==> config.mk <==
export PLATFORM = asap7
export DESIGN_NAME = hyperbus_txn_fsm_flat
export DESIGN_NICKNAME = d
export VERILOG_FILES = /design/src/rtl/hyperbus_txn_if.sv /design/src/rtl/hyperbus_txn_fsm.sv /design/src/flat_wrapper.sv
export SDC_FILE = /design/constraint.sdc
export NUM_CORES = 1
export LEC_CHECK = 0
export BUFFER_PORTS_ARGS = -buffer_cell BUFx2_ASAP7_75t_R
export CAP_MARGIN = 20
export CORE_ASPECT_RATIO = 0.75
export CORE_MARGIN = 0.75
export CORE_UTILIZATION = 35
export CORNER = TC
export DETAILED_ROUTE_END_ITERATION = 8
export PLACE_DENSITY_LB_ADDON = 0.12
export SETUP_SLACK_MARGIN = 50.0
export SLEW_MARGIN = 15
export SYNTH_ARGS = -nofsm -noshare
export SYNTH_HDL_FRONTEND = slang
export SYNTH_SLANG_ARGS = --single-unit
==> constraint.sdc <==
# times in ps, capacitances in fF
create_clock -name clk_i -period 469 [get_ports clk_i]
set_input_delay 46.9 -clock clk_i [delete_from_list [all_inputs] [get_ports clk_i]]
set_output_delay 46.9 -clock clk_i [all_outputs]
set_load 5 [all_outputs]
==> src/rtl/hyperbus_txn_if.sv <==
// Host-side request/data and ioddr-side signals of the HyperBus transaction sequencer.
// The slave modport is the sequencer; master is whoever drives requests and models the PHY.
interface hyperbus_txn_if;
  logic        req_valid_i;
  logic        req_ready_o;
  logic        req_we_i;
  logic [31:0] req_addr_i;
  logic [7:0]  req_len_i;
  logic [15:0] wdat_i;
  logic        wdat_valid_i;
  logic        wdat_ready_o;
  logic [15:0] rdat_o;
  logic        rdat_valid_o;
  logic        done_o;
  logic        underrun_o;
  logic        cs_n_o;
  logic        ck_en_o;
  logic        ddr_oe_o;
  logic [15:0] ddr_dat_o;
  logic [15:0] ddr_dat_i;
  logic        rwds_oe_o;
  logic [1:0]  rwds_o;

  modport slave (
    input  req_valid_i, req_we_i, req_addr_i, req_len_i, wdat_i, wdat_valid_i, ddr_dat_i,
    output req_ready_o, wdat_ready_o, rdat_o, rdat_valid_o, done_o, underrun_o,
           cs_n_o, ck_en_o, ddr_oe_o, ddr_dat_o, rwds_oe_o, rwds_o
  );

  modport master (
    output req_valid_i, req_we_i, req_addr_i, req_len_i, wdat_i, wdat_valid_i, ddr_dat_i,
    input  req_ready_o, wdat_ready_o, rdat_o, rdat_valid_o, done_o, underrun_o,
           cs_n_o, ck_en_o, ddr_oe_o, ddr_dat_o, rwds_oe_o, rwds_o
  );
endinterface

==> src/rtl/hyperbus_txn_fsm.sv <==
// HyperBus burst sequencer: CS#/CK control, 48-bit CA phase, fixed latency, DDR data phase.
// Every output is a flop whose next value is derived from the next state.
module hyperbus_txn_fsm #(
  parameter int unsigned LAT_CYCLES = 12,
  parameter int unsigned RD_DELAY   = 2
) (
  input logic         clk_i,
  input logic         rst_i,
  hyperbus_txn_if.slave bus_io
);

  typedef enum logic [3:0] {
    StIdle, StCss, StCa0, StCa1, StCa2, StLat, StData, StDrain, StCsh
  } state_e;

  state_e              state_q, state_d;
  logic [8:0]          cnt_q, cnt_d;
  logic                we_q, we_d;
  logic [31:0]         addr_q, addr_d;
  logic [7:0]          len_q, len_d;
  logic                req_ready_q, req_ready_d;
  logic                wdat_ready_q, wdat_ready_d;
  logic [15:0]         rdat_q, rdat_d;
  logic                done_q, done_d;
  logic                underrun_q, underrun_d;
  logic                cs_n_q, cs_n_d;
  logic                ck_en_q, ck_en_d;
  logic                ddr_oe_q, ddr_oe_d;
  logic [15:0]         ddr_dat_q, ddr_dat_d;
  logic                rwds_oe_q, rwds_oe_d;
  logic [1:0]          rwds_q, rwds_d;
  logic [RD_DELAY-1:0] rd_pipe_q, rd_pipe_d, rd_in;
  logic [47:0]         ca;
  logic                data_wr;

  assign ca = {~we_q, 1'b0, 1'b1, addr_q[31:3], 13'd0, addr_q[2:0]};

  // The high byte of each CA word goes out on the first (rising) edge, i.e. in bits [7:0].
  function automatic logic [15:0] first_edge_hi(input logic [15:0] w);
    return {w[7:0], w[15:8]};
  endfunction

  always_comb begin
    state_d    = state_q;
    cnt_d      = cnt_q;
    we_d       = we_q;
    addr_d     = addr_q;
    len_d      = len_q;
    underrun_d = underrun_q;

    unique case (state_q)
      StIdle: begin
        if (bus_io.req_valid_i && req_ready_q) begin
          state_d    = StCss;
          we_d       = bus_io.req_we_i;
          addr_d     = bus_io.req_addr_i;
          len_d      = bus_io.req_len_i;
          underrun_d = 1'b0;
        end
      end
      StCss: state_d = StCa0;
      StCa0: state_d = StCa1;
      StCa1: state_d = StCa2;
      StCa2: begin
        state_d = StLat;
        cnt_d   = 9'(LAT_CYCLES - 1);
      end
      StLat: begin
        if (cnt_q == 9'd0) begin
          state_d = StData;
          cnt_d   = {1'b0, len_q};
        end else begin
          cnt_d = cnt_q - 9'd1;
        end
      end
      StData: begin
        if (cnt_q == 9'd0) begin
          if (we_q) begin
            state_d = StCsh;
          end else begin
            state_d = StDrain;
            cnt_d   = 9'(RD_DELAY - 1);
          end
        end else begin
          cnt_d = cnt_q - 9'd1;
        end
      end
      StDrain: begin
        if (cnt_q == 9'd0) state_d = StCsh;
        else               cnt_d   = cnt_q - 9'd1;
      end
      StCsh:   state_d = StIdle;
      default: state_d = StIdle;
    endcase

    // A write DATA clk consumes the word offered while wdat_ready_o was high, present or not.
    data_wr = (state_d == StData) && we_q;
    if (data_wr && !bus_io.wdat_valid_i) underrun_d = 1'b1;

    req_ready_d  = (state_d == StIdle);
    // CS# stays low through CSH for hold time and rises on the return to IDLE.
    cs_n_d       = (state_d == StIdle);
    ck_en_d      = (state_d inside {StCa0, StCa1, StCa2, StLat, StData});
    ddr_oe_d     = (state_d inside {StCa0, StCa1, StCa2}) || data_wr;
    rwds_oe_d    = data_wr;
    rwds_d       = (data_wr && !bus_io.wdat_valid_i) ? 2'b11 : 2'b00;
    done_d       = (state_d == StCsh);
    wdat_ready_d = we_q && (((state_d == StLat) && (cnt_d == 9'd0)) ||
                            ((state_d == StData) && (cnt_d != 9'd0)));

    unique case (state_d)
      StCa0:   ddr_dat_d = first_edge_hi(ca[47:32]);
      StCa1:   ddr_dat_d = first_edge_hi(ca[31:16]);
      StCa2:   ddr_dat_d = first_edge_hi(ca[15:0]);
      StData:  ddr_dat_d = (data_wr && bus_io.wdat_valid_i) ? bus_io.wdat_i : 16'h0000;
      default: ddr_dat_d = 16'h0000;
    endcase

    // Bit j marks a read DATA clk j+1 clks ago; the top bit lines up with the PHY latency.
    rd_in     = '0;
    rd_in[0]  = (state_q == StData) && !we_q;
    rd_pipe_d = (rd_pipe_q << 1) | rd_in;
    rdat_d    = rd_pipe_d[RD_DELAY-1] ? bus_io.ddr_dat_i : rdat_q;
  end

  always_ff @(posedge clk_i) begin
    if (rst_i) begin
      state_q      <= StIdle;
      cnt_q        <= '0;
      we_q         <= 1'b0;
      addr_q       <= '0;
      len_q        <= '0;
      req_ready_q  <= 1'b0;
      wdat_ready_q <= 1'b0;
      rdat_q       <= '0;
      done_q       <= 1'b0;
      underrun_q   <= 1'b0;
      cs_n_q       <= 1'b1;
      ck_en_q      <= 1'b0;
      ddr_oe_q     <= 1'b0;
      ddr_dat_q    <= '0;
      rwds_oe_q    <= 1'b0;
      rwds_q       <= '0;
      rd_pipe_q    <= '0;
    end else begin
      state_q      <= state_d;
      cnt_q        <= cnt_d;
      we_q         <= we_d;
      addr_q       <= addr_d;
      len_q        <= len_d;
      req_ready_q  <= req_ready_d;
      wdat_ready_q <= wdat_ready_d;
      rdat_q       <= rdat_d;
      done_q       <= done_d;
      underrun_q   <= underrun_d;
      cs_n_q       <= cs_n_d;
      ck_en_q      <= ck_en_d;
      ddr_oe_q     <= ddr_oe_d;
      ddr_dat_q    <= ddr_dat_d;
      rwds_oe_q    <= rwds_oe_d;
      rwds_q       <= rwds_d;
      rd_pipe_q    <= rd_pipe_d;
    end
  end

  assign bus_io.req_ready_o  = req_ready_q;
  assign bus_io.wdat_ready_o = wdat_ready_q;
  assign bus_io.rdat_o       = rdat_q;
  assign bus_io.rdat_valid_o = rd_pipe_q[RD_DELAY-1];
  assign bus_io.done_o       = done_q;
  assign bus_io.underrun_o   = underrun_q;
  assign bus_io.cs_n_o       = cs_n_q;
  assign bus_io.ck_en_o      = ck_en_q;
  assign bus_io.ddr_oe_o     = ddr_oe_q;
  assign bus_io.ddr_dat_o    = ddr_dat_q;
  assign bus_io.rwds_oe_o    = rwds_oe_q;
  assign bus_io.rwds_o       = rwds_q;

endmodule
==> src/flat_wrapper.sv <==
// flat-port wrapper written by rule: the top's interface ports become plain ports
module hyperbus_txn_fsm_flat 
#(
  parameter int unsigned LAT_CYCLES = 12,
  parameter int unsigned RD_DELAY   = 2
)
  (clk_i, rst_i, bus_io_req_valid_i, bus_io_req_we_i, bus_io_req_addr_i, bus_io_req_len_i, bus_io_wdat_i, bus_io_wdat_valid_i, bus_io_ddr_dat_i, bus_io_req_ready_o, bus_io_wdat_ready_o, bus_io_rdat_o, bus_io_rdat_valid_o, bus_io_done_o, bus_io_underrun_o, bus_io_cs_n_o, bus_io_ck_en_o, bus_io_ddr_oe_o, bus_io_ddr_dat_o, bus_io_rwds_oe_o, bus_io_rwds_o);
  hyperbus_txn_if bus_io_i ();
  input logic clk_i;
  input logic rst_i;
  input wire logic [$bits(bus_io_i.req_valid_i)-1:0] bus_io_req_valid_i;
  input wire logic [$bits(bus_io_i.req_we_i)-1:0] bus_io_req_we_i;
  input wire logic [$bits(bus_io_i.req_addr_i)-1:0] bus_io_req_addr_i;
  input wire logic [$bits(bus_io_i.req_len_i)-1:0] bus_io_req_len_i;
  input wire logic [$bits(bus_io_i.wdat_i)-1:0] bus_io_wdat_i;
  input wire logic [$bits(bus_io_i.wdat_valid_i)-1:0] bus_io_wdat_valid_i;
  input wire logic [$bits(bus_io_i.ddr_dat_i)-1:0] bus_io_ddr_dat_i;
  output wire logic [$bits(bus_io_i.req_ready_o)-1:0] bus_io_req_ready_o;
  output wire logic [$bits(bus_io_i.wdat_ready_o)-1:0] bus_io_wdat_ready_o;
  output wire logic [$bits(bus_io_i.rdat_o)-1:0] bus_io_rdat_o;
  output wire logic [$bits(bus_io_i.rdat_valid_o)-1:0] bus_io_rdat_valid_o;
  output wire logic [$bits(bus_io_i.done_o)-1:0] bus_io_done_o;
  output wire logic [$bits(bus_io_i.underrun_o)-1:0] bus_io_underrun_o;
  output wire logic [$bits(bus_io_i.cs_n_o)-1:0] bus_io_cs_n_o;
  output wire logic [$bits(bus_io_i.ck_en_o)-1:0] bus_io_ck_en_o;
  output wire logic [$bits(bus_io_i.ddr_oe_o)-1:0] bus_io_ddr_oe_o;
  output wire logic [$bits(bus_io_i.ddr_dat_o)-1:0] bus_io_ddr_dat_o;
  output wire logic [$bits(bus_io_i.rwds_oe_o)-1:0] bus_io_rwds_oe_o;
  output wire logic [$bits(bus_io_i.rwds_o)-1:0] bus_io_rwds_o;
  assign bus_io_i.req_valid_i = bus_io_req_valid_i;
  assign bus_io_i.req_we_i = bus_io_req_we_i;
  assign bus_io_i.req_addr_i = bus_io_req_addr_i;
  assign bus_io_i.req_len_i = bus_io_req_len_i;
  assign bus_io_i.wdat_i = bus_io_wdat_i;
  assign bus_io_i.wdat_valid_i = bus_io_wdat_valid_i;
  assign bus_io_i.ddr_dat_i = bus_io_ddr_dat_i;
  assign bus_io_req_ready_o = bus_io_i.req_ready_o;
  assign bus_io_wdat_ready_o = bus_io_i.wdat_ready_o;
  assign bus_io_rdat_o = bus_io_i.rdat_o;
  assign bus_io_rdat_valid_o = bus_io_i.rdat_valid_o;
  assign bus_io_done_o = bus_io_i.done_o;
  assign bus_io_underrun_o = bus_io_i.underrun_o;
  assign bus_io_cs_n_o = bus_io_i.cs_n_o;
  assign bus_io_ck_en_o = bus_io_i.ck_en_o;
  assign bus_io_ddr_oe_o = bus_io_i.ddr_oe_o;
  assign bus_io_ddr_dat_o = bus_io_i.ddr_dat_o;
  assign bus_io_rwds_oe_o = bus_io_i.rwds_oe_o;
  assign bus_io_rwds_o = bus_io_i.rwds_o;
  hyperbus_txn_fsm #(.LAT_CYCLES(LAT_CYCLES), .RD_DELAY(RD_DELAY)) u_core (.clk_i(clk_i), .rst_i(rst_i), .bus_io(bus_io_i));
endmodule
==> results.yml, run 1 <==
clock_network:
  htree_depth: 3
  cts_repair_resize_count: 0
  cts_hold_buffers: 1
  clk_transition_reported_paths_ps: 31
  numCtsBuffers: 9
  tritoncts: "built"
  cts.path.max_buffers: 2
  clk-insertion-delay-late_ps: 67
  tritoncts_num_sinks: 96
  cts-root-buf: "BUFx4"
  cts_setup_buffers: 0
sta:
  final_slew_viol_count: 0
  max_slew_margin_vs_limit: 0.440
  post-route-period-util: 0.848
  upper_clock_frequency_limit_ghz: 2.51
  number_of_failing_setup_endpoints_in_the_final_timing_report: 0
  minimum_clock_period_ps: 398
  final.setup.tns_ps: 0
  clock-skew-final_ps: 4.48
  worst-slew-pin-transition_ps: 179
  grt_setup_unrepaired: "no"
  final_hold_violation_count: 0
routing:
  wire_per_inst_um: 2.05
  post_drt_via_cell_ratio: 6.77
  postRouteAntennaNets: 0
  drcViolationCount: 0
  firstDrtPassIters: 4
  initialDrtViolationCount: 149
  routed_wirelength_um: 1350
  num_vias: 4454
finish:
  syn2layout_area_growth_pct: 17.8
  top_library_cells_by_usage_in_the_layout_fill_and_taps_aside: "125 x BUFx2, 96 x DFFHQNx1, 61 x NAND2x1"
  diodes: 0
  multi_input_area_um2: 29.0
  final_common_cell: "BUFx2"
  utilization: 0.422
  register_area_um2: 28.0
  layout.nets: 646
  final_layout_size_suffix_gt1_frac: 0.458
  fillerInstances: 873
  count_of_non_filler_cells_in_the_finished_layout: 658
power:
  powerDensity_nw_per_um2: 8240
  static-leakage-power_nw: 70.7
  vdd_ir_drop_max_uv: 2730
  report.power.total_w: 0.000606
grt:
  wire_length_of_the_first_global_routing_pass_um: 2100
  vias_in_the_first_global_route: 4270
  overall_fraction_of_global_route_tracks_in_use: 0.0757
  grt_start_max_net_pins: 78
  overflow: 0
placed_design:
  dp_hpwl_um: 964
  gp_congestion: 0.544
  dp_cells: 636
  numPortBuffers: 119
worst_setup_path:
  r2r-start: "u_core.cnt_q[0]"
  cp-startpoint: "u_core.cnt_q[0]"
  worst-r2r-cell-count: 7
  worst_ep_arrival_time_ps: 452
  regToRegEndpoint: "u_core.bus_io.ddr_dat_o[9]"
  critical_path_peak_fanout: 16
  criticalPathCategory: "flip-flop to flip-flop"
  timing.critical_path.to_type: "flip-flop"
  required_ps: 523
  worstSetupStartpointType: "flip-flop"
  setup.worst_path.end: "u_core.bus_io.ddr_dat_o[9]"
  reg2reg_slack_ps: 71
synthesis:
  async_reset_ff_frac: 0
  synth_warnings: 1
  yosysSeqAreaShare: 0.448
  yosys_register_bits: 96
  ys.flop_type: "DFFHQNx1"
  post_synth_inst_count: 465
  mappedNetlistArea_um2: 62.5
  synthDistinctLibCells: 39
  mappedNetlistNets: 542
  synth.avg_cell_area_um2: 0.134
status:
  status: "completed"
job:
  cap_viol_max_count: 0
die:
  floorplan.initialDensity: 0.358
  core-area_um2: 175
  die_h_um: 13.1
  boundaryPins: 120
  area_of_the_die_um2: 221
  rows: 42
  die_width_um: 16.9
hold_path:
  min_path_type: "input pin to flip-flop"
[routing by layer]
| layer | global-route usage | share of wire | wire length (um) |
|---|---|---|---|
| M5 | 0.0189 | 0.027 | 37 |
| M3 | 0.136 | 0.43 | 575 |
| M4 | 0.0368 | 0.12 | 156 |
| M7 | 0 | 0 | 0 |
| M2 | 0.180 | 0.43 | 576 |
| M6 | 0 | 0 | 0 |
[flip-flops by register name, summed over array words and instances (netlist names), 2 cells and up]
register,count
u_core.bus_io.rdat_o,16
u_core.cnt_q,9
u_core.bus_io.ddr_dat_o,16
u_core.addr_q,32
u_core.rd_pipe_q,2
u_core.len_q,8
u_core.state_q,4
[stage by stage]
step / area, um^2 / setup WS [ps] / hold WS, ps
detailed placement: 71.1 / 71.5 / 65.1
finish: 73.6 / 71.2 / 5.65
floorplan: 62.5 / 118 / 43.5
global placement: 71.1 / 73.8 / 63.9
global route: 73.6 / 59.5 / 0.212
CTS: 73.1 / 70.1 / 4.45
[worst min path at each step]
stage,startpoint,to,slack [ps],depth (start not counted)
floorplan,bus_io_wdat_valid_i,u_core.bus_io.underrun_o,44,1
global placement,u_core.bus_io.underrun_o,u_core.bus_io.underrun_o,64,2
detailed placement,u_core.bus_io.underrun_o,u_core.bus_io.underrun_o,65,2
CTS,bus_io_ddr_dat_i[9],u_core.bus_io.rdat_o[9],4,2
global route,bus_io_ddr_dat_i[9],u_core.bus_io.rdat_o[9],0.2,2
finish,bus_io_ddr_dat_i[9],u_core.bus_io.rdat_o[9],6,2
[critical path, cell delays in order (launching register included)]
cell      delay (ps)
DFFHQNx1          73
AND4x1            74
AND3x4            45
OR3x1             18
AND4x2            47
AND5x2            68
AO221x1           38
AND2x2            20
[synth_stat cells, types with 2 or more instances]
library cell	instances	share of area
AOI21x1	5	0.0093
OAI21x1	7	0.013
OR2x2	7	0.0098
AO21x1	21	0.029
BUFx3	2	0.0028
AND4x1	3	0.0049
OA22x2	2	0.0047
OR4x1	6	0.0098
OR4x2	2	0.0037
AO221x1	5	0.012
NAND2x1	61	0.085
BUFx2	29	0.034
DFFHQNx1	96	0.45
OR5x1	3	0.0056
INVx1	58	0.041
AND4x2	2	0.0037
NOR2x1	10	0.014
OAI22x1	16	0.037
OA21x2	6	0.0098
OR3x1	7	0.0098
AO32x1	2	0.0037
AND3x1	7	0.0098
AND2x2	31	0.043
BUFx6f	3	0.0070
OA211x2	60	0.11
[area by class of cell]
cell class | count | share of cell area
multi-input cells | 274 | 0.394
flip-flops and latches | 96 | 0.380
repair buffers | 128 | 0.130
inverters | 60 | 0.0365
well taps | 84 | 0.0333
clock buffers | 13 | 0.0220
clock inverters | 3 | 0.00357
[kinds of logic (layout without fill, tap and decap cells)]
logic type / count (synthesis) / after routing / synth area share
DFF: 96 / 96 / 0.448
buffers and inverters: 95 / 204 / 0.0879
AOI/OAI and AO/OA: 127 / 127 / 0.240
xor gates and xnor gates: 1 / 1 / 0.00257
and+or+nand+nor: 146 / 146 / 0.222
[power by group]
group          leakage [nW]  internal [W]  switching (W)  total (W)
Combinational          47.1     0.0000680      0.0000779   0.000146
Clock                  2.37     0.0000671      0.0000830   0.000150
Sequential             21.2      0.000287      0.0000229   0.000310
Power figures use the tool's default switching activity.
==> inputs of run 2 (changes only) <==
ABC_AREA = 1   (was not set)
clock period = 330 ps   (was 469 ps; I/O delays follow)
==> run 2 against run 1 <==
  * Wire length is 14% higher
  * Flip-flop and latch count unchanged
  * Setup slack got worse by 57 ps
  * Area after synthesis rose by 13%
  * Clock power grew 75%
  * Clock-buffer cell count stayed put
  * Clock skew up 0.57 ps
  * First-iteration DRC count down 61%
  * Sequential power rose by 45%
  * Die area increased by 11%
  * Sequential share of layout area down 7.2 points
  * Critical path type unchanged
  * Largest power group unchanged
==> results.yml, run 2 <==
worst_setup_path:
  master_of_the_slowest_instance_on_the_critical_path: "DFFHQNx1"
  criticalPathCategory: "flip-flop to flip-flop"
  worstSetupStartpointType: "flip-flop"
  critical_path_cell_list: "NAND2x1 -> OR3x1 -> INVx2 -> OR3x1 -> NOR3x1 -> NAND2x1 -> NOR2x2 -> OAI21x1 -> BUFx6f -> AOI21x1"
  critical_path_peak_fanout: 5
  worst_ep_arrival_time_ps: 370
  required_ps: 384
  timing.critical_path.to_type: "flip-flop"
  cp_slowest_stage_delay_ps: 76
synthesis:
  netlist_top_cells_area: "DFFHQNx1 40%, NAND2x1 9.1%, OA211x2 8.6%, INVx1 8.4%, NOR2x1 5.5%"
  mappedNetlistArea_um2: 70.5
  mappedNetlistNets: 651
  yosysTopAreaCellShare: 0.397
  synth.avg_cell_area_um2: 0.123
  post_synth_inst_count: 574
  ys_top_cells_by_count: "136 x INVx1, 96 x DFFHQNx1, 73 x NAND2x1"
  ys.flop_type: "DFFHQNx1"
  post-synth-top-count-cell: "INVx1"
  synthDistinctLibCells: 29
  synth_warnings: 1
  yosys_register_bits: 96
  yosysSeqAreaShare: 0.397
  netlist.top_cell.by_area: "DFFHQNx1"
  async_reset_ff_frac: 0
sta:
  final.setup.tns_ps: 0
  final_hold_violation_count: 0
  minimum_clock_period_ps: 316
  worst-slew-pin-transition_ps: 137
  max_slew_margin_vs_limit: 0.573
  grt_setup_unrepaired: "yes"
  post-route-period-util: 0.957
  number_of_failing_setup_endpoints_in_the_final_timing_report: 0
  upper_clock_frequency_limit_ghz: 3.17
  final_slew_viol_count: 0
  clock-skew-final_ps: 5.05
die:
  boundaryPins: 120
  die_width_um: 17.9
  core-area_um2: 199
  floorplan.initialDensity: 0.355
  rows: 45
  area_of_the_die_um2: 247
  die_h_um: 13.8
routing:
  m3_wirelength_um: 660
  routed.top_layer: "M5"
  post_drt_via_cell_ratio: 6.06
  postRouteAntennaNets: 0
  routed_length_on_m2_um: 683
  routed_wirelength_um: 1540
  wire_per_inst_um: 1.78
  num_vias: 5222
  drcViolationCount: 0
  firstDrtPassIters: 4
  m4RoutedLength_um: 147
  initialDrtViolationCount: 58
finish:
  final_layout_size_suffix_gt1_frac: 0.422
  top_library_cells_by_usage_in_the_layout_fill_and_taps_aside: "158 x BUFx2, 133 x INVx1, 96 x DFFHQNx1"
  top_register: "u_core.addr_q"
  final_area_um2: 90.9
  largest_reg_flops: 32
  layout.nets: 844
  diodes: 0
  final_common_cell: "BUFx2"
  syn2layout_area_growth_pct: 28.9
  count_of_non_filler_cells_in_the_finished_layout: 862
status:
  status: "completed"
placed_design:
  dp_cells: 786
  gp_congestion: 0.586
  numPortBuffers: 119
  dp_hpwl_um: 1100
  post_detailed_placement_cell_area_um2: 82.3
power:
  powerDensity_nw_per_um2: 11900
  static-leakage-power_nw: 90.6
  vdd_ir_drop_max_uv: 6010
grt:
  vias_in_the_first_global_route: 5003
  overall_fraction_of_global_route_tracks_in_use: 0.0759
  grt_start_max_net_pins: 84
  wire_length_of_the_first_global_routing_pass_um: 2390
  overflow: 0
job:
  cap_viol_max_count: 0
clock_network:
  cts.path.max_buffers: 2
  tritoncts_num_sinks: 96
  clk-insertion-delay-late_ps: 68
  htree_depth: 3
  tritoncts: "built"
  clk_transition_reported_paths_ps: 31
  numCtsBuffers: 9
  cts-root-buf: "BUFx4"
hold_path:
  min_path_type: "input pin to flip-flop"
run 2: cell count changes in the layout (fill, tap and decap cells not counted), sizes merged, moves of 15 or more:
cell,before,now
NAND2,61,76
NOR2,10,51
INV,63,141
OAI22,16,0
BUF,141,227
NAND3,2,21
AOI21,5,28
AND2,32,14
run 2: metal layers:
layer  global-route usage  up-vias
M1                      -     2173
M2                  0.182     2714
M4                 0.0324       67
M3                  0.136      268
M5                 0.0214        0
M7                      0        -
M6                      0        0
run 2: report_power, final:
part,internal (W),switching [W]
sequential,0.000430,0.0000197
combinational,0.000161,0.000209
clock,0.000139,0.000124
total,0.000731,0.000352
run 2: worst max-delay path, delay by kind of cell, from the launching register on:
| kind | cells | cell delay, ps |
|---|---|---|
| AO/OA/AOI/OAI | 2 | 37 |
| buffers and inverters | 2 | 40 |
| flip-flops | 1 | 76 |
| AND/OR/NAND/NOR | 6 | 145 |
run 2: cells by family after synthesis:
group           Yosys count  share of synthesized area
xor+xnor                  4                    0.00910
flops                    96                      0.397
simple gates            181                      0.263
buf+inv                 171                      0.127
compound gates          122                      0.204
run 2: cell type report:
type | count | area (um^2)
clock inverters | 3 | 0.467
well taps | 90 | 2.62
multi-input cells | 307 | 34.0
flip-flops and latches | 96 | 28.0
clock buffers | 13 | 2.20
fillers | 1051 | 108
repair buffers | 214 | 17.5
inverters | 139 | 6.18
run 2: metrics by stage:
stage	utilization	setup slack [ps]	hold WS [ps]	power, W
after floorplan	-	-28.8	29.6	0.000735
final	0.457	14.3	5.19	0.00108
after global routing	0.457	1.02	1.16	0.00112
after global placement	0.414	1.63	54.3	0.000793
after CTS	0.447	9.79	0.197	0.00106
after detailed placement	0.414	-4.77	54.8	0.000793
run 2: path summary, 6_finish.rpt:
path	startpoint	end	slack [ps]	cells past startpoint
worst min register to register	u_core.addr_q[6]	u_core.bus_io.ddr_dat_o[11]	66	3
worst max-delay path	u_core.state_q[2]	u_core.bus_io.ddr_dat_o[3]	14	10
worst min-delay path	rst_i	u_core.bus_io.ck_en_o	5	2
worst max register to register	u_core.state_q[2]	u_core.bus_io.ddr_dat_o[3]	14	10
run 2: what timing repair did:
action                                  in CTS  in global routing
hold buffers                                37                  2
setup buffers                                9                  9
gates resized for setup                     11                  7
hold endpoints to repair                    37                  2
gates cloned                                 1                  2
pin swaps                                    9                 15
endpoints found under the setup margin      64                 51
==> inputs of run 3 (changes only) <==
MAX_ROUTING_LAYER = M5   (was not set)
==> run 3 against run 2 <==
  * Flip-flop and latch count is the same
  * Combinational power shrank 5%
  * Clock-buffer cell count shrank 1
  * Wire length shrank 1.6%
  * Hold slack lost 1.9 ps
  * Sequential power is essentially flat
  * Via count shrank 2.3%
  * Critical path type unchanged
==> results.yml, run 3 (synthesis results as in run 2) <==
routing:
  routed_length_on_m2_um: 681
  drcViolationCount: 0
  initialDrtViolationCount: 61
  num_vias: 5103
  m3_wirelength_um: 655
  m4RoutedLength_um: 130
  routed_wirelength_um: 1510
  firstDrtPassIters: 3
  wire_per_inst_um: 1.77
  post_drt_via_cell_ratio: 5.98
  postRouteAntennaNets: 0
worst_setup_path:
  critical_path_peak_fanout: 5
  worst_ep_arrival_time_ps: 385
  worst-r2r-cell-count: 10
  reg2reg_slack_ps: 8
  r2r-start: "u_core.state_q[2]"
  criticalPathCategory: "flip-flop to flip-flop"
  regToRegEndpoint: "u_core.bus_io.ddr_dat_o[1]"
  timing.critical_path.to_type: "flip-flop"
  worstSetupStartpointType: "flip-flop"
  required_ps: 393
placed_design:
  post_detailed_placement_cell_area_um2: 82.3
  preCtsSetupSlack_ps: -4.30
  dp_hpwl_um: 1110
  numPortBuffers: 119
  dp_cells: 786
  gp_congestion: 0.651
clock_network:
  numCtsBuffers: 9
  cts-root-buf: "BUFx4"
  clk-insertion-delay-late_ps: 67
  tritoncts_num_sinks: 96
  clk_transition_reported_paths_ps: 31
  cts.path.max_buffers: 2
  htree_depth: 3
  tritoncts: "built"
finish:
  top_register: "u_core.addr_q"
  top_library_cells_by_usage_in_the_layout_fill_and_taps_aside: "158 x BUFx2, 133 x INVx1, 96 x DFFHQNx1"
  layout.nets: 835
  fillerInstances: 1038
  final_common_cell: "BUFx2"
  largest_reg_flops: 32
  syn2layout_area_growth_pct: 26.6
  final_layout_size_suffix_gt1_frac: 0.415
  diodes: 0
  count_of_non_filler_cells_in_the_finished_layout: 853
  final_area_um2: 89.3
grt:
  overflow: 0
  overall_fraction_of_global_route_tracks_in_use: 0.0988
  wire_length_of_the_first_global_routing_pass_um: 2420
  grt_start_max_net_pins: 84
  vias_in_the_first_global_route: 4993
die:
  floorplan.initialDensity: 0.355
  die_h_um: 13.8
  die_width_um: 17.9
  core-area_um2: 199
  area_of_the_die_um2: 247
  boundaryPins: 120
  rows: 45
sta:
  max_slew_margin_vs_limit: 0.569
  final_slew_viol_count: 0
  final_hold_violation_count: 0
  grt_setup_unrepaired: "yes"
  minimum_clock_period_ps: 322
  post-route-period-util: 0.976
  setup_slack_ps: 7.98
  worst-slew-pin-transition_ps: 138
  number_of_failing_setup_endpoints_in_the_final_timing_report: 0
  clock-skew-final_ps: 4.88
  hold-worst-slack_ps: 3.25
  upper_clock_frequency_limit_ghz: 3.11
power:
  static-leakage-power_nw: 86.8
  power.combinational.fraction: 0.345
  switchingPower_w: 0.000352
  power_switching_share: 0.342
  powerDensity_nw_per_um2: 11500
  vdd_ir_drop_max_uv: 6000
  clockPowerShare: 0.218
  internal_power_w: 0.000675
  power_frac_seq: 0.438
hold_path:
  min_delay_worst_endpoint: "u_core.bus_io.ddr_dat_o[14]"
  min_path_type: "input pin to flip-flop"
  min_from: "bus_io_wdat_i[14]"
  whs_path_depth: 4
status:
  status: "completed"
job:
  cap_viol_max_count: 0
-- run 3: how the worst max path moves through the flow --
stage | from | end | slack [ps]
finish | u_core.state_q[2] | u_core.bus_io.ddr_dat_o[1] | 8
global route | u_core.state_q[2] | u_core.bus_io.ddr_dat_o[3] | -2
CTS | u_core.state_q[2] | u_core.bus_io.ddr_dat_o[1] | 12
detailed placement | u_core.state_q[3] | u_core.bus_io.underrun_o | -4
global placement | u_core.state_q[3] | u_core.bus_io.underrun_o | 2
floorplan | u_core.state_q[3] | u_core.bus_io.ddr_dat_o[0] | -29
-- run 3: area by class of cell --
type / count / area, um^2 / area share
Multi-Input combinational cell: 307 / 34.2 / 0.383
Sequential cell: 96 / 28.0 / 0.313
Timing Repair Buffer: 205 / 16.2 / 0.181
Inverter: 139 / 6.18 / 0.0692
Tap cell: 90 / 2.62 / 0.0294
Clock buffer: 12 / 1.59 / 0.0178
Clock inverter: 4 / 0.583 / 0.00653
-- run 3: power by group through the flow --
stage / logic, W / registers (W) / clock network, W
after global routing: 0.000374 / 0.000452 / 0.000237
after floorplan: 0.000270 / 0.000465 / 0
after CTS: 0.000341 / 0.000450 / 0.000227
final: 0.000354 / 0.000449 / 0.000223
after detailed placement: 0.000327 / 0.000466 / 0
after global placement: 0.000327 / 0.000466 / 0
-- run 3: repair_timing --
item                                    CTS  global route
pin swaps                                 3            14
resized for setup                         7            14
setup buffers                             6             5
gates cloned                              0             1
hold buffers                             37             2
hold endpoints to repair                 37             2
endpoints found under the setup margin   64            48
-- run 3: layer usage --
layer  vias to the layer above  part of all wire  global-route usage
M1                        2155                 -                   -
M2                        2648              0.45               0.186
M3                         240              0.43               0.136
M4                          60             0.086              0.0308
M5                           0             0.030              0.0211
M6                           0                 0                   -
M7                           -                 0                   -
-- run 3: worst max-delay path, cell delays in order, from the launching register on --
cell and delay, ps:
DFFHQNx1 76, NAND2x1 37, OR3x1 29, BUFx3 21, AND3x1 28, NAND3x1 14, NAND2x1 21, NOR2x2 18
OAI21x1 29, BUFx6f 29, AOI21x1 11
-- run 3: through the flow --
stage | util | total power, W | TNS [ps]
after global routing | 0.449 | 0.00106 | -12.6
after detailed placement | 0.414 | 0.000793 | -11.2
after global placement | 0.414 | 0.000793 | 0
final | 0.449 | 0.00103 | 0
after floorplan | - | 0.000735 | -357
after CTS | 0.443 | 0.00102 | 0
